`src/rtl/fetch_sequencer.sv`:
```
// -----------------------------------------------------------------------------
// fetch_sequencer
//
// Purpose:
//   Fetch/decode stage that feeds the halt clock-gate stage. It walks a program
//   ROM with a program counter and latches each instruction word. It presents
//   the 2-bit opcode on `instruct` and the operand on `operand`. It also
//   sequences INC, JNO, HALT and NOP instructions.
//
//   Every instruction takes exactly four cycles: FETCH -> WAIT -> LOAD -> EXEC.
//   A HALT parks the FSM in HALTED until `resume` is seen high.
//
// Instruction word (DW bits, DW >= AW+2):
//   [DW-1:DW-2] opcode : 00 INC, 01 JNO, 10 HALT, 11 NOP
//   [AW-1:0]    operand: register index (INC) or jump target (JNO)
//
// Parameters:
//   AW       - program counter / ROM address / operand width
//   DW       - instruction word width
//   RESET_PC - program counter value loaded on reset
//
// Ports:
//   clk        in   system clock, rising edge
//   rst        in   asynchronous, active-high reset
//   step       in   (SINGLE_STEP_EN only) lets FETCH advance by one instruction
//   imem_data  in   ROM read data, valid one cycle after imem_addr
//   ovf        in   accumulator overflow, sampled only in EXEC of a JNO
//   resume     in   level; leaves HALTED when high
//   imem_addr  out  registered ROM read address
//   instruct   out  current opcode to the halt stage
//   operand    out  operand field of the current instruction
//   inc_en     out  one-cycle strobe: increment register `operand`
//   halted     out  high while in HALTED
//   pc         out  current program counter
//
// Configuration macro:
//   SINGLE_STEP_EN - when defined, adds the `step` input. FETCH then waits for
//                    step==1 before advancing. HALTED still needs resume.
// -----------------------------------------------------------------------------
module fetch_sequencer #(
   parameter int          AW       = 4,
   parameter int          DW       = 8,
   parameter int unsigned RESET_PC = 0
) (
   input  logic          clk,
   input  logic          rst,
`ifdef SINGLE_STEP_EN
   input  logic          step,
`endif
   input  logic [DW-1:0] imem_data,
   input  logic          ovf,
   input  logic          resume,
   output logic [AW-1:0] imem_addr,
   output logic [1:0]    instruct,
   output logic [AW-1:0] operand,
   output logic          inc_en,
   output logic          halted,
   output logic [AW-1:0] pc
);

   localparam logic [AW-1:0] LP_RESET_PC = AW'(RESET_PC);

   localparam logic [1:0] OP_INC  = 2'b00;
   localparam logic [1:0] OP_JNO  = 2'b01;
   localparam logic [1:0] OP_HALT = 2'b10;
   localparam logic [1:0] OP_NOP  = 2'b11;

   typedef enum logic [2:0] {
      S_FETCH  = 3'd0,
      S_WAIT   = 3'd1,
      S_LOAD   = 3'd2,
      S_EXEC   = 3'd3,
      S_HALTED = 3'd4
   } state_t;

   state_t        r_state;
   logic [AW-1:0] r_pc;
   logic [AW-1:0] r_imem_addr;
   logic [1:0]    r_instruct;
   logic [AW-1:0] r_operand;
   logic          r_inc_en;
   logic          r_halted;

   logic [1:0]    w_opcode;
   logic [AW-1:0] w_operand;
   logic          w_advance;

   // Sequential successor of a PC; the AW-bit result wraps modulo 2^AW.
   function automatic logic [AW-1:0] f_pc_next(input logic [AW-1:0] p);
      return p + AW'(1);
   endfunction

   // Next PC for a JNO: the jump is taken only when no overflow is flagged.
   function automatic logic [AW-1:0] f_jno_target(input logic [AW-1:0] p,
                                                   input logic [AW-1:0] tgt,
                                                   input logic          v);
      return v ? f_pc_next(p) : tgt;
   endfunction

   assign w_opcode  = imem_data[DW-1:DW-2];
   assign w_operand = imem_data[AW-1:0];

   // Bits between the opcode and the operand carry no meaning.
   generate
      if (DW > AW + 2) begin : g_pad
         logic w_unused_pad;
         assign w_unused_pad = ^imem_data[DW-3:AW];
      end
   endgenerate

`ifdef SINGLE_STEP_EN
   assign w_advance = step;
`else
   assign w_advance = 1'b1;
`endif

   always_ff @(posedge clk or posedge rst) begin
      if (rst) begin
         r_state     <= S_FETCH;
         r_pc        <= LP_RESET_PC;
         r_imem_addr <= LP_RESET_PC;
         r_instruct  <= OP_NOP;
         r_operand   <= '0;
         r_inc_en    <= 1'b0;
         r_halted    <= 1'b0;
      end else begin
         // inc_en is a strobe and is set only on the LOAD->EXEC transition.
         // It therefore can never be high on two consecutive cycles.
         r_inc_en <= 1'b0;
         case (r_state)
            S_FETCH: begin
               if (w_advance) begin
                  r_imem_addr <= r_pc;
                  r_state     <= S_WAIT;
               end
            end
            S_WAIT: begin
               r_state <= S_LOAD;
            end
            // The ROM word is valid here. Latch it and prepare the EXEC strobe
            // so that inc_en and operand line up in the same cycle.
            S_LOAD: begin
               r_instruct <= w_opcode;
               r_operand  <= w_operand;
               r_inc_en   <= (w_opcode == OP_INC);
               r_state    <= S_EXEC;
            end
            S_EXEC: begin
               case (r_instruct)
                  OP_INC: begin
                     r_pc    <= f_pc_next(r_pc);
                     r_state <= S_FETCH;
                  end
                  OP_JNO: begin
                     r_pc    <= f_jno_target(r_pc, r_operand, ovf);
                     r_state <= S_FETCH;
                  end
                  OP_HALT: begin
                     r_halted <= 1'b1;
                     r_state  <= S_HALTED;
                  end
                  OP_NOP: begin
                     r_pc    <= f_pc_next(r_pc);
                     r_state <= S_FETCH;
                  end
                  default: begin
                     r_state <= S_FETCH;
                  end
               endcase
            end
            // instruct still holds HALT from LOAD, which keeps the clock gated.
            // Resuming forces NOP so that the gate opens immediately.
            S_HALTED: begin
               if (resume) begin
                  r_pc       <= f_pc_next(r_pc);
                  r_instruct <= OP_NOP;
                  r_halted   <= 1'b0;
                  r_state    <= S_FETCH;
               end
            end
            default: begin
               r_state <= S_FETCH;
            end
         endcase
      end
   end

   assign imem_addr = r_imem_addr;
   assign instruct  = r_instruct;
   assign operand   = r_operand;
   assign inc_en    = r_inc_en;
   assign halted    = r_halted;
   assign pc        = r_pc;

endmodule
```
`config.mk`:
```
export PLATFORM = ihp-sg13g2
export DESIGN_NAME = fetch_sequencer
export DESIGN_NICKNAME = d
export VERILOG_FILES = /design/src/rtl/fetch_sequencer.sv
export SDC_FILE = /design/constraint.sdc
export NUM_CORES = 1
export LEC_CHECK = 0
export ABC_AREA = 1
export BUFFER_PORTS_ARGS = -buffer_cell sg13g2_buf_2
export CAP_MARGIN = 20
export CORE_MARGIN = 22
export CORE_UTILIZATION = 35
export DETAILED_ROUTE_END_ITERATION = 10
export PLACE_DENSITY = 0.6
export SYNTH_ARGS = -nofsm -noshare
export SYNTH_HDL_FRONTEND = slang
export SYNTH_SLANG_ARGS = --single-unit
```
`constraint.sdc`:
```
create_clock -name clk -period 1.98 [get_ports clk]
set_input_delay 0.297 -clock clk [delete_from_list [all_inputs] [get_ports clk]]
set_output_delay 0.297 -clock clk [all_outputs]
set_load 0.005 [all_outputs]
```
==> out/qor.txt, run 1 <==
Hold Path Sink = inc_en$_DFF_PP0_
Synthesis Warnings = 1
mapped cell area = 1580 um^2
Synth area leader = dfrbpq_1
Hold Crit Class = primary input to flip-flop
syn avg cell area = 16.3 um^2
PostCTS Resize Cnt = 0
die area = 12400 um^2
Top FF cell, synth = dfrbpq_1
Reg clk slew, reported paths = 0.05 ns
reg2reg end = inc_en$_DFF_PP0_
Cell Pwr Density = 740 nW/um^2
layout cell share with drive strength beyond 1 = 0.290
time the worst path needs with I/O delays and setup = 0.897 ns
Hold Slack = 0.229 ns
Synth area leaders = dfrbpq_1 (59%), nand2_1 (13%), o21ai_1 (5.2%)
initial DRC count = 28
number of buffers added on ports = 25
Rel. slew slack = 0.909
Clock Tree Root = buf_2
CTS sink cnt = 19
Critical Path Stages = 4
Leakage Power = 154 nW
Hold Vio Cnt, Final = 0
HP Start = imem_data[6]
Num CTS Buffers = 5
Setup Buffers After CTS = 0
Routed wire per std cell = 21.2 um
routability cong. = 0.514
required time worst endpoint = 1.98 ns
skew final = 0.00663 ns
RSZ-0062 raised after global routing = false
Inst Count DP = 125
Hold Path Stages = 2
DR vias = 675
crit path DAT = 0.90 ns
area of placed instances = 1830 um^2
GRT overflow = 0
Die Ht = 111 um
Crit Reg-Reg Startpoint = r_state[2]$_DFFE_PP0P_
Max-Cap Viols = 0
Initial Util = 0.369
drt pass-1 iters = 4
CTS H-tree lvls = 2
Post-CTS Hold Fix Bufs = 0
syn_nets = 109
Antenna diodes = 0
commonest cells in the netlist = nand2_1 (28), dfrbpq_1 (19), inv_1 (12)
# DRC = 0
CP Cell Sequence = buf_2 > inv_1 > buf_2 > buf_1
CP most frequent cell = buf_2
non-filler instance count after layout = 131
FP Rows = 17
first-pass GRT wire length = 4600 um
FMAX = 1.11 GHz
Tot GR Track Use = 0.0356
Buf/Inv on CP = 4
startpoint class of the critical path = primary input
fin util = 0.439
max-fanout violation count = 0
I/O pin cnt = 28
reg2reg setup slack = 1.09 ns
fin worst setup slack = 1.08 ns
Seq/Total Area, Yosys = 0.589
post-route ant nets = 0
Worst path slowest cell = buf_1
synth unique cells = 18
Slew Viols, Final = 0
Setup CP Type = primary input to asynchronous set/reset pin
die width = 111 um
reg2reg path depth = 6
vias in the first global route = 765
Core ar. = 4290 um^2
Worst-Margin Slew = 0.229 ns
Via density = 5.15
Clk Latency, worst-skew pair = 0.19 ns
Synth Instances = 97
crit path capture type = asynchronous set/reset pin
area share of the largest cell type after synthesis = 0.589
synth-to-layout area growth = 19.1%
Total Routed Length = 2780 um
CTS tree = built
setup TNS = 0 ns
CP delay by family, top = buffers and inverters
Pwr Total = 1.39 mW
Placement Setup Slack = 0.870 ns
Design Area, Final = 1880 um^2
TAP cells = 0
Total Nets Final = 144
count leader, synth = nand2_1
Final Setup Violations = 0
initial antenna violation count = 0
DPL Wire Length = 2300 um
maximum vdd drop = 5740 uV
status = finished clean
Tcrit/Tclk final = 0.453
Synth Register Bits = 19
largest net degree at the start of global routing = 9
Critical Path Max Stage Delay = 0.24 ns
worst-case clock buffer depth = 2
Max Fanout on Critical Path = 8
## flip-flops by register name (all words and copies together) (netlist names)
register,cells
halted,1
imem_addr,4
inc_en,1
instruct,2
operand,4
pc,4
r_state,3
## worst max-delay path by stage
| stage | start | endpoint | slack [ns] |
|---|---|---|---|
| global placement | rst | imem_addr[2]$_DFFE_PP0P_ | 0.89 |
| CTS | rst | imem_addr[2]$_DFFE_PP0P_ | 1.07 |
| floorplan | rst | halted$_DFFE_PP0P_ | 1.17 |
| finish | rst | imem_addr[2]$_DFFE_PP0P_ | 1.08 |
| global route | r_state[2]$_DFFE_PP0P_ | inc_en$_DFF_PP0_ | 0.97 |
| detailed placement | rst | imem_addr[2]$_DFFE_PP0P_ | 0.87 |
## cells by family after synthesis
group,Yosys count,share of synthesized area
compound gates,12,0.0689
xor+xnor,2,0.0184
buf+inv,13,0.0459
flops,19,0.589
mux,2,0.0230
simple gates,49,0.255
## cell type report
cell class	instances	area [um^2]
Inverter	13	72.6
Fill cell	289	2410
Sequential cell	19	931
Multi-Input combinational cell	65	577
Clock inverter	1	5.44
Clock buffer	5	45.4
Timing Repair Buffer	28	250
## report_power, final
| group | internal (mW) | total, mW | switching [mW] |
|---|---|---|---|
| combinational | 0.200 | 0.435 | 0.235 |
| clock | 0.0516 | 0.129 | 0.0773 |
| sequential | 0.752 | 0.828 | 0.0757 |
## worst reg2reg max path: cells and delay by family (launching register included)
kind	cells	stage delay, ns
simple gates	4	0.33
flops	1	0.22
buf+inv	2	0.22
## placed cells by master (no fill, tap or decap)
cell type,netlist,layout
buf_2,0,31
buf_1,0,2
dfrbpq_1,19,19
nor3_2,1,1
inv_2,1,1
xor2_1,1,1
nand2b_1,2,2
nand2_2,3,3
nand4_1,1,1
mux2_1,2,2
inv_1,12,13
nand2_1,28,28
nor2_1,6,6
xnor2_1,1,1
nor3_1,1,1
o21ai_1,9,9
a21oi_1,3,3
nor2b_2,1,1
nand3_1,5,5
nor2_2,1,1
## routing by layer
| metal | wire length (um) | vias to the layer above | global-route usage |
|---|---|---|---|
| Metal4 | 0 | 0 | 0 |
| Metal3 | 1170 | 0 | 0.0550 |
| Metal5 | 0 | - | 0 |
| Metal1 | - | 391 | - |
| Metal2 | 1610 | 284 | 0.0921 |
Power figures use the tool's default switching activity.
==> inputs of run 2 (changes only) <==
==> constraint.sdc (replaced) <==
create_clock -name clk -period 0.9 [get_ports clk]
set_input_delay 0.135 -clock clk [delete_from_list [all_inputs] [get_ports clk]]
set_output_delay 0.135 -clock clk [all_outputs]
set_load 0.005 [all_outputs]
==> run 2 against run 1 <==
The run now ends with setup timing unresolved. Combinational power increased by 140%. Clock power grew 120%. Largest power group unchanged. Flip-flop and latch count stayed put. Highest routed layer unchanged. Non-clock buffer count is 6 higher.
==> out/qor.txt, run 2 (synthesis results as in run 1) <==
Tcrit/Tclk final = 1.01
GRT overflow = 0
Antenna diodes = 0
fin worst setup slack = -0.00530 ns
Worst-Margin Slew = 0.191 ns
clock power share = 0.091
CTS sink cnt = 19
status = finished with violations
maximum vdd drop = 10400 uV
Routed wire per std cell = 21.4 um
Design Area, Final = 1970 um^2
Final Setup Violations = 2
DPL Wire Length = 2320 um
Hold Path Sink = inc_en$_DFF_PP0_
reg2reg setup slack = -0.005 ns
Clk Latency, worst-skew pair = 0.19 ns
time the worst path needs with I/O delays and setup = 0.905 ns
max-fanout violation count = 0
routability cong. = 0.514
largest net degree at the start of global routing = 9
Metal2 Wirelength = 1780 um
Reg area = 934 um^2
RSZ-0062 raised after global routing = true
FP Rows = 17
Crit Reg-Reg Startpoint = r_state[1]$_DFFE_PP0P_
Tot GR Track Use = 0.0364
uppermost layer routed = Metal3
Hold Crit Class = primary input to flip-flop
Hold Path Stages = 2
TAP cells = 0
Rel. slew slack = 0.924
# DRC = 0
Reg clk slew, reported paths = 0.05 ns
initial antenna violation count = 0
vias in the first global route = 748
Max Fanout on Critical Path = 5
Num CTS Buffers = 5
number of buffers added on ports = 25
Post-CTS Hold Fix Bufs = 0
crit path capture type = flip-flop
crit path DAT = 0.99 ns
initial DRC count = 60
HP Start = imem_data[6]
commonest non-fill, non-tap cell in the layout = buf_2
fin util = 0.460
combinational share of power = 0.326
CTS H-tree lvls = 2
Initial Util = 0.369
most frequent cells in the layout = buf_2 (30), nand2_1 (24), dfrbpq_1 (17)
Hold Slack = 0.0593 ns
first-pass GRT wire length = 4670 um
Cell Pwr Density = 1600 nW/um^2
Leakage Power = 152 nW
reg2reg path depth = 7
I/O pin cnt = 28
die width = 111 um
area of placed instances = 1880 um^2
Flop pwr share = 0.582
Int Pwr = 2.26 mW
Multi-input gate area = 591 um^2
setup TNS = -0.0103 ns
reg2reg end = pc[1]$_DFFE_PP0P_
FMAX = 1.10 GHz
Setup CP Type = flip-flop to flip-flop
fillers = 277
Slew Viols, Final = 0
Total Routed Length = 2930 um
layout cell share with drive strength beyond 1 = 0.328
synth-to-layout area growth = 24.9%
required time worst endpoint = 0.99 ns
Sw Ratio = 0.285
post-route ant nets = 0
Die Ht = 111 um
Pwr Total = 3.16 mW
Total Nets Final = 150
Clock Tree Root = buf_2
drt pass-1 iters = 4
skew final = 0.00381 ns
failing checks = setup timing
die area = 12400 um^2
worst-case clock buffer depth = 2
startpoint class of the critical path = flip-flop
WL Metal4 = 0 um
switching power total = 0.898 mW
Hold Vio Cnt, Final = 0
Core ar. = 4290 um^2
Via density = 4.99
Metal3 WL = 1150 um
CTS tree = built
DR vias = 684
Max-Cap Viols = 0
==> run 2: how the worst max path moves through the flow <==
| stage | start | endpoint | slack, ns | cells past startpoint |
|---|---|---|---|---|
| after floorplan | r_state[0]$_DFFE_PP0P_ | pc[3]$_DFFE_PP0P_ | 0.15 | 7 |
| after global placement | r_state[0]$_DFFE_PP0P_ | pc[0]$_DFFE_PP0P_ | 0.07 | 7 |
| after detailed placement | r_state[1]$_DFFE_PP0P_ | pc[0]$_DFFE_PP0P_ | 0.05 | 7 |
| after CTS | r_state[1]$_DFFE_PP0P_ | pc[0]$_DFFE_PP0P_ | 0.03 | 7 |
| after global routing | r_state[1]$_DFFE_PP0P_ | pc[1]$_DFFE_PP0P_ | -0.07 | 7 |
| final | r_state[1]$_DFFE_PP0P_ | pc[1]$_DFFE_PP0P_ | -0.005 | 7 |
==> run 2: layout make-up <==
class | instances | area share
flip-flops and latches | 19 | 0.473
clock inverters | 1 | 0.00276
repair buffers | 34 | 0.165
multi-input cells | 65 | 0.300
clock buffers | 5 | 0.0230
inverters | 13 | 0.0368
==> run 2: power groups by stage <==
stage	registers, mW	logic [mW]	clock network (mW)
after floorplan	1.82	0.590	0
after global placement	1.84	0.975	0
after detailed placement	1.85	0.993	0
after CTS	1.83	0.999	0.300
after global routing	1.87	1.19	0.332
final	1.84	1.03	0.288
==> run 2: what timing repair did <==
action | 4_1_cts | 5_1_grt
setup buffers | 0 | 4
endpoints found under the hold margin | 0 | 0
endpoints found under the setup margin | 0 | 4
gates resized for setup | 0 | 6
==> run 2: metal layers <==
metal   vias to the layer above  global-route usage
Metal5                        -                   0
Metal4                        0                   0
Metal3                        0              0.0489
Metal2                      282               0.104
Metal1                      402                   -
==> run 2: critical path, cell delays in order, from the launching register on <==
cell and delay, ns:
dfrbpq_2 0.20, nor2_2 0.10, nand3_1 0.14, nand2_1 0.07, nand2_2 0.10, buf_1 0.10
nand2_1 0.04, nand2_1 0.05
==> run 2: per-stage QoR <==
stage / std cells / worst slack [ns]
after detailed placement: 127 / 0.0480
after floorplan: 97 / 0.145
after global placement: 127 / 0.0745
after global routing: 137 / -0.0685
final: 137 / -0.00530
after CTS: 133 / 0.0300
==> inputs of run 3 (changes only) <==
--- a/config.mk
+++ b/config.mk
@@ -10,8 +10,8 @@
 export CAP_MARGIN = 20
 export CORE_MARGIN = 22
 export CORE_UTILIZATION = 35
+export CTS_CLUSTER_DIAMETER = 150
 export DETAILED_ROUTE_END_ITERATION = 10
-export PLACE_DENSITY = 0.6
 export SYNTH_ARGS = -nofsm -noshare
 export SYNTH_HDL_FRONTEND = slang
 export SYNTH_SLANG_ARGS = --single-unit
==> run 3 against run 2 <==
The flow now finishes without violations. Sequential power about the same. Wire length increased by 8.5%. Sequential share of layout area is 0.76 points lower. Final cell count rose by 3.6%. Maximum frequency is 2.0% higher. Die area stayed put. Global-route usage is 0.12 points higher. First-iteration DRC count is 27% lower. Total power grew 2.7%. Largest power group unchanged.
==> out/qor.txt, run 3 (synthesis results as in run 1) <==
die area = 12400 um^2
CTS tree = built
time the worst path needs with I/O delays and setup = 0.888 ns
Worst-Margin Slew = 0.195 ns
Design Area, Final = 2010 um^2
clock power share = 0.091
Hold Path Stages = 2
Leakage Power = 150 nW
Post-CTS Hold Fix Bufs = 0
DR vias = 725
Flop pwr share = 0.568
Cell Pwr Density = 1610 nW/um^2
area of placed instances = 1860 um^2
initial antenna violation count = 0
Die Ht = 111 um
maximum vdd drop = 17400 uV
Rel. slew slack = 0.922
Via density = 5.11
FP Rows = 17
Tot GR Track Use = 0.0376
RSZ-0062 raised after global routing = true
GRT overflow = 0
DPL Wire Length = 2420 um
Total Nets Final = 155
Max Fanout on Critical Path = 6
Total Routed Length = 3180 um
status = finished clean
# DRC = 0
most frequent cells in the layout = buf_2 (31), nand2_1 (22), dfrbpq_1 (16)
Placement Setup Slack = 0.0338 ns
number of buffers added on ports = 25
skew final = 0.00715 ns
worst-case clock buffer depth = 2
Inst Count DP = 127
Int Pwr = 2.28 mW
Pwr Total = 3.24 mW
TAP cells = 0
fin worst setup slack = 0.0123 ns
commonest non-fill, non-tap cell in the layout = buf_2
drt pass-1 iters = 4
FMAX = 1.13 GHz
Hold Path Sink = inc_en$_DFF_PP0_
required time worst endpoint = 0.99 ns
first-pass GRT wire length = 4830 um
Tcrit/Tclk final = 0.986
routability cong. = 0.528
combinational share of power = 0.341
non-filler instance count after layout = 142
reg2reg path depth = 7
Slew Viols, Final = 0
Metal2 Wirelength = 2000 um
CTS sink cnt = 19
synth-to-layout area growth = 27.2%
Clk Latency, worst-skew pair = 0.19 ns
Setup CP Type = flip-flop to flip-flop
switching power total = 0.960 mW
reg2reg end = pc[3]$_DFFE_PP0P_
Routed wire per std cell = 22.4 um
Sw Ratio = 0.296
largest net degree at the start of global routing = 9
die width = 111 um
reg2reg setup slack = 0.01 ns
Clock Tree Root = buf_2
startpoint class of the critical path = flip-flop
HP Start = imem_data[6]
WL Metal4 = 5 um
crit path capture type = flip-flop
Final Setup Violations = 0
layout cell share with drive strength beyond 1 = 0.345
Crit Reg-Reg Startpoint = r_state[1]$_DFFE_PP0P_
post-route ant nets = 0
Max-Cap Viols = 0
Antenna diodes = 0
I/O pin cnt = 28
vias in the first global route = 757
initial DRC count = 44
Reg clk slew, reported paths = 0.06 ns
max-fanout violation count = 0
Num CTS Buffers = 5
CTS H-tree lvls = 2
Core ar. = 4290 um^2
Initial Util = 0.369
crit path DAT = 0.97 ns
Metal3 WL = 1180 um
Hold Crit Class = primary input to flip-flop
Hold Vio Cnt, Final = 0
==> run 3: through the flow <==
stage,util,TNS [ns],hold WS [ns]
final,0.469,0,0.0603
after global routing,0.469,-0.202,0.0462
after CTS,0.446,0,0.0570
after detailed placement,0.434,0,0.263
after global placement,0.434,0,0.259
after floorplan,-,0,0.191
==> run 3: final cells by class <==
| type | instances | area, um^2 |
|---|---|---|
| flip-flops and latches | 19 | 936 |
| multi-input cells | 65 | 599 |
| repair buffers | 39 | 347 |
| inverters | 13 | 78.0 |
| fillers | 277 | 2280 |
| clock inverters | 1 | 5.44 |
| clock buffers | 5 | 45.4 |
==> run 3: per-layer routing <==
| layer | track usage | part of all wire | up-vias |
|---|---|---|---|
| Metal3 | 0.0497 | 0.37 | 2 |
| Metal5 | 0 | 0 | - |
| Metal4 | 0 | 0.0016 | 0 |
| Metal2 | 0.109 | 0.63 | 313 |
| Metal1 | - | - | 410 |
==> run 3: how the worst max path moves through the flow <==
stage / to / slack [ns] / startpoint
final: pc[3]$_DFFE_PP0P_ / 0.01 / r_state[1]$_DFFE_PP0P_
after global routing: pc[0]$_DFFE_PP0P_ / -0.06 / r_state[1]$_DFFE_PP0P_
after CTS: pc[1]$_DFFE_PP0P_ / 0.006 / r_state[1]$_DFFE_PP0P_
after detailed placement: pc[0]$_DFFE_PP0P_ / 0.03 / r_state[1]$_DFFE_PP0P_
after global placement: pc[0]$_DFFE_PP0P_ / 0.08 / r_state[0]$_DFFE_PP0P_
after floorplan: pc[3]$_DFFE_PP0P_ / 0.15 / r_state[0]$_DFFE_PP0P_
==> run 3: timing repair <==
| action | 4_1_cts | 5_1_grt |
|---|---|---|
| endpoints found under the hold margin | 0 | 0 |
| setup endpoints to repair | 0 | 4 |
| setup buffers | 0 | 9 |
| resized for setup | 0 | 11 |
==> run 3: power by group through the flow <==
stage	sequential, mW	clock [mW]	combinational (mW)
4_1_cts	1.83	0.298	1.02
2_1_floorplan	1.82	0	0.590
3_3_place_gp	1.84	0	0.967
6_report	1.84	0.295	1.10
3_5_place_dp	1.85	0	1.00
5_1_grt	1.87	0.333	1.25
==> run 3: critical path: stages, from the launching register on <==
cell and delay [ns]:
dfrbpq_2 0.20, nor2_2 0.10, nand3_1 0.13, nand2_1 0.07
nand2_2 0.11, buf_1 0.10, nand2_2 0.03, nand2_2 0.04
